**config.mk**
```make
export PLATFORM = ihp-sg13g2
export DESIGN_NAME = icache_refill_ctrl
export DESIGN_NICKNAME = d
export VERILOG_FILES = /design/src/rtl/icache_pkg.sv /design/src/rtl/icache_refill_ctrl.sv
export SDC_FILE = /design/constraint.sdc
export NUM_CORES = 1
export LEC_CHECK = 0
export BUFFER_PORTS_ARGS = -buffer_cell sg13g2_buf_2
export CAP_MARGIN = 20
export CORE_MARGIN = 25
export CORE_UTILIZATION = 49
export DETAILED_ROUTE_END_ITERATION = 10
export MAX_ROUTING_LAYER = Metal4
export PLACE_DENSITY = 0.84
export SYNTH_ARGS = -nofsm -noshare
export SYNTH_HDL_FRONTEND = slang
export SYNTH_SLANG_ARGS = --single-unit
```
**constraint.sdc**
```tcl
create_clock -name clk -period 1.2 [get_ports clk]
set_input_delay 0.06 -clock clk [delete_from_list [all_inputs] [get_ports clk]]
set_output_delay 0.06 -clock clk [all_outputs]
set_load 0.02 [all_outputs]
```
**src/rtl/icache_pkg.sv**
```systemverilog
// Shared definitions for the instruction-cache refill sequencer: refill FSM
// state encoding, block offset width and default interface widths.
package icache_pkg;

  localparam int ICACHE_ADDR_W         = 64;
  localparam int ICACHE_BLOCK_W        = 512;
  localparam int ICACHE_MEM_DATA_W     = 64;
  localparam int ICACHE_TIMEOUT_CYCLES = 1024;
  localparam int BLOCK_OFFSET_W        = 6;

  typedef enum logic [1:0] {
    IDLE,
    REQ,
    FILL,
    WRITE
  } icache_refill_state_t;

endpackage

```
**src/rtl/icache_refill_ctrl.sv**
```systemverilog
// Instruction-cache miss sequencer: stalls fetch, requests the missing block,
// assembles it from memory beats and writes it into the cache with a one-cycle strobe.
// Optional refill watchdog: define ICACHE_REFILL_TIMEOUT_EN.
module icache_refill_ctrl
  import icache_pkg::*;
#(
  parameter int ADDR_WIDTH     = ICACHE_ADDR_W,
  parameter int BLOCK_WIDTH    = ICACHE_BLOCK_W,
  parameter int MEM_DATA_W     = ICACHE_MEM_DATA_W,
  parameter int TIMEOUT_CYCLES = ICACHE_TIMEOUT_CYCLES
) (
  input  logic                   clk,
  input  logic                   arstn,
  input  logic                   i_fetch_req,
  input  logic [ADDR_WIDTH-1:0]  i_instr_addr,
  input  logic                   i_hit,
  input  logic                   i_instr_addr_ma,
  output logic                   o_stall,
  output logic [ADDR_WIDTH-1:0]  o_cache_addr,
  output logic                   o_cache_write_en,
  output logic [BLOCK_WIDTH-1:0] o_cache_block,
  output logic                   o_mem_req,
  output logic [ADDR_WIDTH-1:0]  o_mem_addr,
  input  logic                   i_mem_req_ready,
  input  logic                   i_mem_data_valid,
  input  logic [MEM_DATA_W-1:0]  i_mem_data,
  output logic                   o_bus_err
);

  localparam int                BEAT_COUNT = BLOCK_WIDTH / MEM_DATA_W;
  localparam int                BEAT_W     = $clog2(BEAT_COUNT);
  localparam logic [BEAT_W-1:0] LAST_BEAT  = BEAT_W'(BEAT_COUNT - 1);

  icache_refill_state_t   state;
  logic [BEAT_W-1:0]      beat_cnt;
  logic [ADDR_WIDTH-1:0]  miss_addr;
  logic [BLOCK_WIDTH-1:0] buffer;
  logic                   miss;
  logic                   timeout;

  // Misaligned fetches are the pipeline's exception, never a refill.
  assign miss = i_fetch_req & ~i_hit & ~i_instr_addr_ma;

  // The fetch stall must rise in the miss cycle itself, so it is decoded, not registered.
  assign o_stall       = arstn & ((state != IDLE) | miss);
  assign o_cache_addr  = (arstn && state != IDLE) ? miss_addr : i_instr_addr;
  assign o_mem_addr    = miss_addr;
  assign o_cache_block = buffer;

`ifdef ICACHE_REFILL_TIMEOUT_EN
  localparam int WD_W = $clog2(TIMEOUT_CYCLES);

  logic [WD_W-1:0] wd_cnt;
  logic            busy;
  logic            accepted;

  assign busy     = (state == REQ) || (state == FILL);
  assign accepted = ((state == REQ) && i_mem_req_ready) ||
                    ((state == FILL) && i_mem_data_valid);
  // Expiry wins over a handshake in the same cycle, so the error pulse always aborts.
  assign timeout   = busy && (wd_cnt == WD_W'(TIMEOUT_CYCLES - 1));
  assign o_bus_err = timeout;

  always_ff @(posedge clk) begin
    if (!arstn || !busy || accepted || timeout) wd_cnt <= '0;
    else                                        wd_cnt <= wd_cnt + 1'b1;
  end
`else
  logic unused_timeout_cfg;

  assign timeout            = 1'b0;
  assign o_bus_err          = 1'b0;
  assign unused_timeout_cfg = (TIMEOUT_CYCLES == 0);
`endif

  always_ff @(posedge clk) begin
    if (!arstn) begin
      state            <= IDLE;
      beat_cnt         <= '0;
      miss_addr        <= '0;
      // NOTE: the block buffer is driven straight onto o_cache_block, so it is
      // cleared on reset like any other visible output rather than left unknown.
      buffer           <= '0;
      o_mem_req        <= 1'b0;
      o_cache_write_en <= 1'b0;
    end else begin
      o_cache_write_en <= 1'b0;
      case (state)
        IDLE: begin
          if (miss) begin
            miss_addr <= {i_instr_addr[ADDR_WIDTH-1:BLOCK_OFFSET_W], {BLOCK_OFFSET_W{1'b0}}};
            o_mem_req <= 1'b1;
            state     <= REQ;
          end
        end
        REQ: begin
          if (timeout) begin
            o_mem_req <= 1'b0;
            state     <= IDLE;
          end else if (i_mem_req_ready) begin
            o_mem_req <= 1'b0;
            beat_cnt  <= '0;
            state     <= FILL;
          end
        end
        FILL: begin
          if (timeout) begin
            state <= IDLE;
          end else if (i_mem_data_valid) begin
            buffer[beat_cnt*MEM_DATA_W +: MEM_DATA_W] <= i_mem_data;
            // The counter stops on the last beat instead of wrapping.
            if (beat_cnt == LAST_BEAT) begin
              o_cache_write_en <= 1'b1;
              state            <= WRITE;
            end else begin
              beat_cnt <= beat_cnt + 1'b1;
            end
          end
        end
        WRITE:   state <= IDLE;
        default: state <= IDLE;
      endcase
    end
  end

endmodule

```
; ---- After elaboration in Yosys (flattened, before gate mapping)
; Cells that the tools add are included.
[word_totals]
regBits = 577
output_inout_bits = 644
elab_cells = 51
[op_classes]
bitwise_logic = 6
shifts = 2
add_sub_neg = 2
n_mux = 15
n_reduce_logical = 11
eq_ne = 9
[op_table]
columns = operator, n
row1 = bitwise mux 512 bit, 1
row2 = "variable shift 64 x 34 -> 512 bit, first input constant", 1
row3 = variable part select 64 x 34 -> 512 bit, 1
row4 = 2-to-1 mux 64 bit, 1
row5 = negator 9 -> 34 bit, 1
row6 = "!= test 2 bit, second input constant", 5
row7 = 2-to-1 mux 3 bit, 3
row8 = 2-to-1 mux 2 bit, 4
row9 = one-hot mux 2 bit (4 select lines), 1
row10 = AND reduction 4 bit, 2
row11 = one-hot mux 3 bit (2 select lines), 1
row12 = AND reduction 3 bit, 2
row13 = nonzero test 2 bit, 3
row14 = "equality test 2 bit, second input constant", 2
row15 = AND reduction 2 bit, 2
row16 = "adder 3 x 1 -> 3 bit, second input constant", 1
row17 = bitwise AND 1 bit, 3
row18 = "equality test 3 bit, second input constant", 1
row19 = 2-to-1 mux 1 bit, 3
row20 = "equality test 2 x 1 -> 1 bit, second input constant", 1
row21 = logical NOT 2 bit, 1
row22 = inverter 1 bit, 2
row23 = one-hot mux 1 bit (2 select lines), 1
row24 = logical AND 1 bit, 1
row25 = OR 1 bit, 1

; ---- Longest topological paths before layout
[logic_depth]
word_depth = 5
mapped_depth = 9
depth_no_buf = 4

; ---- Worst setup path before layout
; No wires, ideal clock.
[synth_path]
kind = reg-to-reg
from = register state[0]
to = register buffer[449], in the netlist o_cache_block[449]
n_path_buf = 4
required_time_ns = 1.068
stages_incl_launch_ff = 9
period_less_slack_ns = 1.166
setup_ns = 0.132
setup_slack_ns = 0.034
arrival_ns = 1.033
path_cell_list = dfrbpq_1 -> buf_8 -> nand3b_1 -> buf_4 -> nor3_2 -> buf_16 -> buf_16 -> nand2b_1 -> a21oi_2
[synth_between]
elab_chain_len = 2
[synth_rtl]
columns = item, line_no
row1 = from (decl), icache_refill_ctrl.sv:34  ; icache_refill_state_t state;
row2 = from (signal assigned), icache_refill_ctrl.sv:78  ; state <= IDLE;
row3 = from (signal assigned), icache_refill_ctrl.sv:93  ; state <= REQ;
row4 = from (signal assigned), icache_refill_ctrl.sv:99  ; state <= IDLE;
row5 = equality test 2 bit, icache_refill_ctrl.sv:88  ; case (state)
row6 = AND reduction 2 bit (no source line), -
row7 = "to (signal, indexed assignment)", icache_refill_ctrl.sv:110  ; buffer[beat_cnt*MEM_DATA_W +: MEM_DATA_W] <= i_mem_data;
row8 = to (decl), icache_refill_ctrl.sv:37  ; logic [BLOCK_WIDTH-1:0] buffer;
; Every way passes these cells.
; A chain may end at the register's enable or synchronous reset.

; ---- Worst setup path after layout
[layout_path]
from = register state[0]
to = register buffer[362], in the netlist o_cache_block[362]
; Same word-level chain as after synthesis.

==> flow_summary_export.csv <==
group,metric,value,unit
cts,clk_pin_slew,0.03,ns
worst_hold_path,hold_start,"i_fetch_req",
worst_setup_path,r2r-start,"state[0]$_SDFFE_PN0P_",
cts,cts_tree,"built",
routing,drc_errors,0,
global_route,grt_pass1_wl,249,mm
cts,numCtsBuffers,90,
global_route,metal2_usage,0.421,
global_route,grt_use_metal3,0.227,
sta,whs,0.131,ns
cells_and_area,layout-drive-gt1-share,0.476,
die,die_h,368,microns
logic_synthesis,post_synth_mux_area_share,0.0212,
worst_setup_path,crit_path_max_fanout,8,
routing,via_per_inst,6.88,
sta,final-hold-violation-count,0,
logic_synthesis,synthCells,2677,
sta,fin_skew,0.0128,ns
cts,ctsRootBufferMaster,"buf_16",
die,die_area,135000,sq um
worst_setup_path,critPathCaptureType,"register",
logic_synthesis,ys_ff_latch,577,
logic_synthesis,yosysSeqAreaShare,0.571,
sta,timing.slew.headroom,0.870,
global_route,overflow,0,
worst_setup_path,crit_top_cell,"buf_8",
logic_synthesis,postSynthAreaPerCell,18.5,sq um
run,maxCapViolations,0,
pwr,p_leak,2330,nW
die,chipWidth,368,microns
worst_setup_path,worstSetupPathType,"reg -> reg",
routing,vias,30900,
sta,drv_fanout,1,
sta,tightest_slew,0.326,ns
routing,drt-initial-drc-count,3746,
worst_setup_path,crit_start,"state[0]$_SDFFE_PN0P_",
logic_synthesis,yosys_warnings,1,
global_route,antenna_found_initial,1,
cells_and_area,syn_to_final_growth,61.5,%
global_route,top_usage_layer,"Metal2",
global_route,grt_max_degree,17,
pwr,power_density,600,nW/um^2
routing,antenna_left,0,
placement,dp.cells,4152,
routing,routed_wirelength,215,mm
cts,cts_max_path_buffers,3,
routing,post_drt_wl_per_cell,48.0,microns
sta,fin_ws,-0.338,ns
worst_setup_path,path_cells,"buf_1, nand3b_1, buf_4, nor3_2, buf_8, buf_2, buf_8, nand2_1, a21oi_1",
die,start_util,0.498,
routing,dr_wl_metal4,30.6,mm
worst_setup_path,slowest_stage,"nor3_2",
placement,pre_cts_slack,-0.156,ns
logic_synthesis,syn_area,49500,sq um
cells_and_area,finalNetCount,4609,
sta,layout_min_cycle_time,1.54,ns
pwr,ir_drop,25600,uV
worst_hold_path,hold_class,"in -> reg",
sta,rsz0062_at_grt,"true",
die,num_io_pins,779,
worst_hold_path,whs_path_depth,5,
run_status,status,"finished with violations",
sta,max_freq,650,MHz
global_route,grt.total_usage,0.227,
logic_synthesis,synth-xor-area-share,0,
logic_synthesis,yosys.area_share.simple,0.206,
cts,clock_sinks,577,
logic_synthesis,synth_comb_area_leader,"simple AND/OR/NAND/NOR gates",
worst_setup_path,worstPathArrival,1.73,ns
sta,finalCritPeriodShare,1.28,
cells_and_area,instances_no_fill,4482,
pwr,totalPowerFinal,48.0,mW
placement,port_buffers,771,
cts,htree_num_levels,4,
die,fp.coreArea,99500,sq um
placement,routabilityCongestion,0.781,
worst_setup_path,reg2reg_depth,9,
routing,metal3_length,82.2,mm
die,fp-row-count,83,
global_route,metal4_usage,0.0325,
logic_synthesis,synth_cell_type_count,27,
worst_setup_path,cp-start-kind,"register",
routing,metal2_length,102,mm
logic_synthesis,synth_compound_area_frac,0.119,
sta,drv_slew,0,
worst_setup_path,cp_data_required_time,1.39,ns
logic_synthesis,yosys_most_used_dff,"dfrbpq_1",
global_route,grt_pass1_vias,26700,
routing,first_pass_iters,5,
cts,worstSkewPairLatency,0.35,ns
placement,dp_hpwl,112,mm
worst_setup_path,crit_path_max_incr_delay,0.20,ns
run_status,failed_checks,"max-fanout violations, negative setup slack",
die,tap_cells,0,
sta,setup_viol,638,
[critical path: cells and delay by family (launching register included)]
kind | cells | cell delay, ns
buffers and inverters | 5 | 0.61
flip-flops | 1 | 0.19
AO/OA/AOI/OAI | 1 | 0.14
AND/OR/NAND/NOR | 3 | 0.43
[worst paths after layout]
path / endpoint / slack (ns)
hold / removal: state[0]$_SDFFE_PN0P_ / 0.13
setup reg to reg: o_cache_block[362]$_SDFFE_PN0P_ / -0.34
setup / recovery: o_cache_block[362]$_SDFFE_PN0P_ / -0.34
hold reg to reg: o_cache_block[60]$_SDFFE_PN0P_ / 0.30
[cell families (layout without fill, tap and decap cells)]
group	count (synthesis)	count (layout)
simple gates	1182	1182
other cells	2	585
flops	577	577
compound gates	577	577
mux	58	58
buf+inv	281	1503
[power breakdown]
| group | internal [mW] | switching [mW] |
|---|---|---|
| sequential | 26.2 | 0.0758 |
| clock | 11.9 | 6.76 |
| combinational | 1.26 | 1.84 |
[layer usage]
layer | share of wire | vias to the layer above
Metal5 | 0 | -
Metal1 | - | 12200
Metal4 | 0.14 | 0
Metal3 | 0.38 | 3242
Metal2 | 0.48 | 15500
[synthesized netlist by cell type (6+ instances only)]
library cell	number	area [sq um]
nor3_2	6	98.0
dfrbpq_1	577	28300
buf_16	24	1090
buf_8	52	1230
a21oi_1	455	4130
nand2_2	120	1310
and2_1	7	63.5
buf_4	35	508
buf_2	31	281
nand2b_1	577	5230
buf_1	134	973
mux2_1	58	1050
a21oi_2	119	1730
nand2_1	453	3290
[stage by stage]
stage               utilization  area [sq um]  setup TNS, ns
floorplan                     -         53800              0
global placement          0.618         61500          -3.57
detailed placement        0.618         61500         -13.33
CTS                       0.751         74700         -32.63
global route              0.804         80000        -153.13
finish                    0.804         80000        -121.33
[flip-flops by register name, summed over array words and instances (netlist names)]
| register | flops |
|---|---|
| o_cache_block | 512 |
| o_mem_addr | 58 |
| beat_cnt | 3 |
| state | 2 |
| o_cache_write_en | 1 |
| o_mem_req | 1 |
[cell usage in the layout (no fill, tap or decap), drive strengths merged]
cell type    Yosys  routed
nand2b         577     577
nor3             9       9
and2             7       7
a21o             1       1
or2              2       2
nand2          573     573
inv              5       6
a22oi            2       2
mux2            58      58
antennanp        0       1
dlygate4sd3      0     126
nand3            3       3
nor2             4       4
tielo            1       7
a21oi          574     574
dfrbpq         577     577
and3             1       1
tiehi            1     577
nor4             3       3
nand3b           2       2
buf            276    1371
or3              1       1
[area by class of cell]
cell class                      instances  area, sq um
Antenna cell                            1         5.44
Fill cell                            2603        19500
Timing Repair Buffer                 1399        22900
Clock buffer                           98         4450
Sequential cell                       577        28300
Inverter                                5         27.2
Multi-Input combinational cell       1817        20100
Clock inverter                          1         5.44
Tie cell                              584         4240
[timing repair]
| item | 4_1_cts | 5_1_grt |
|---|---|---|
| endpoints found under the hold margin | 544 | 0 |
| resized for setup | 669 | 661 |
| setup buffers | 64 | 59 |
| endpoints found under the setup margin | 406 | 630 |
| pin swaps | 233 | 230 |
| hold buffers | 126 | 0 |
Note: power is estimated with default switching activity, not from simulation.
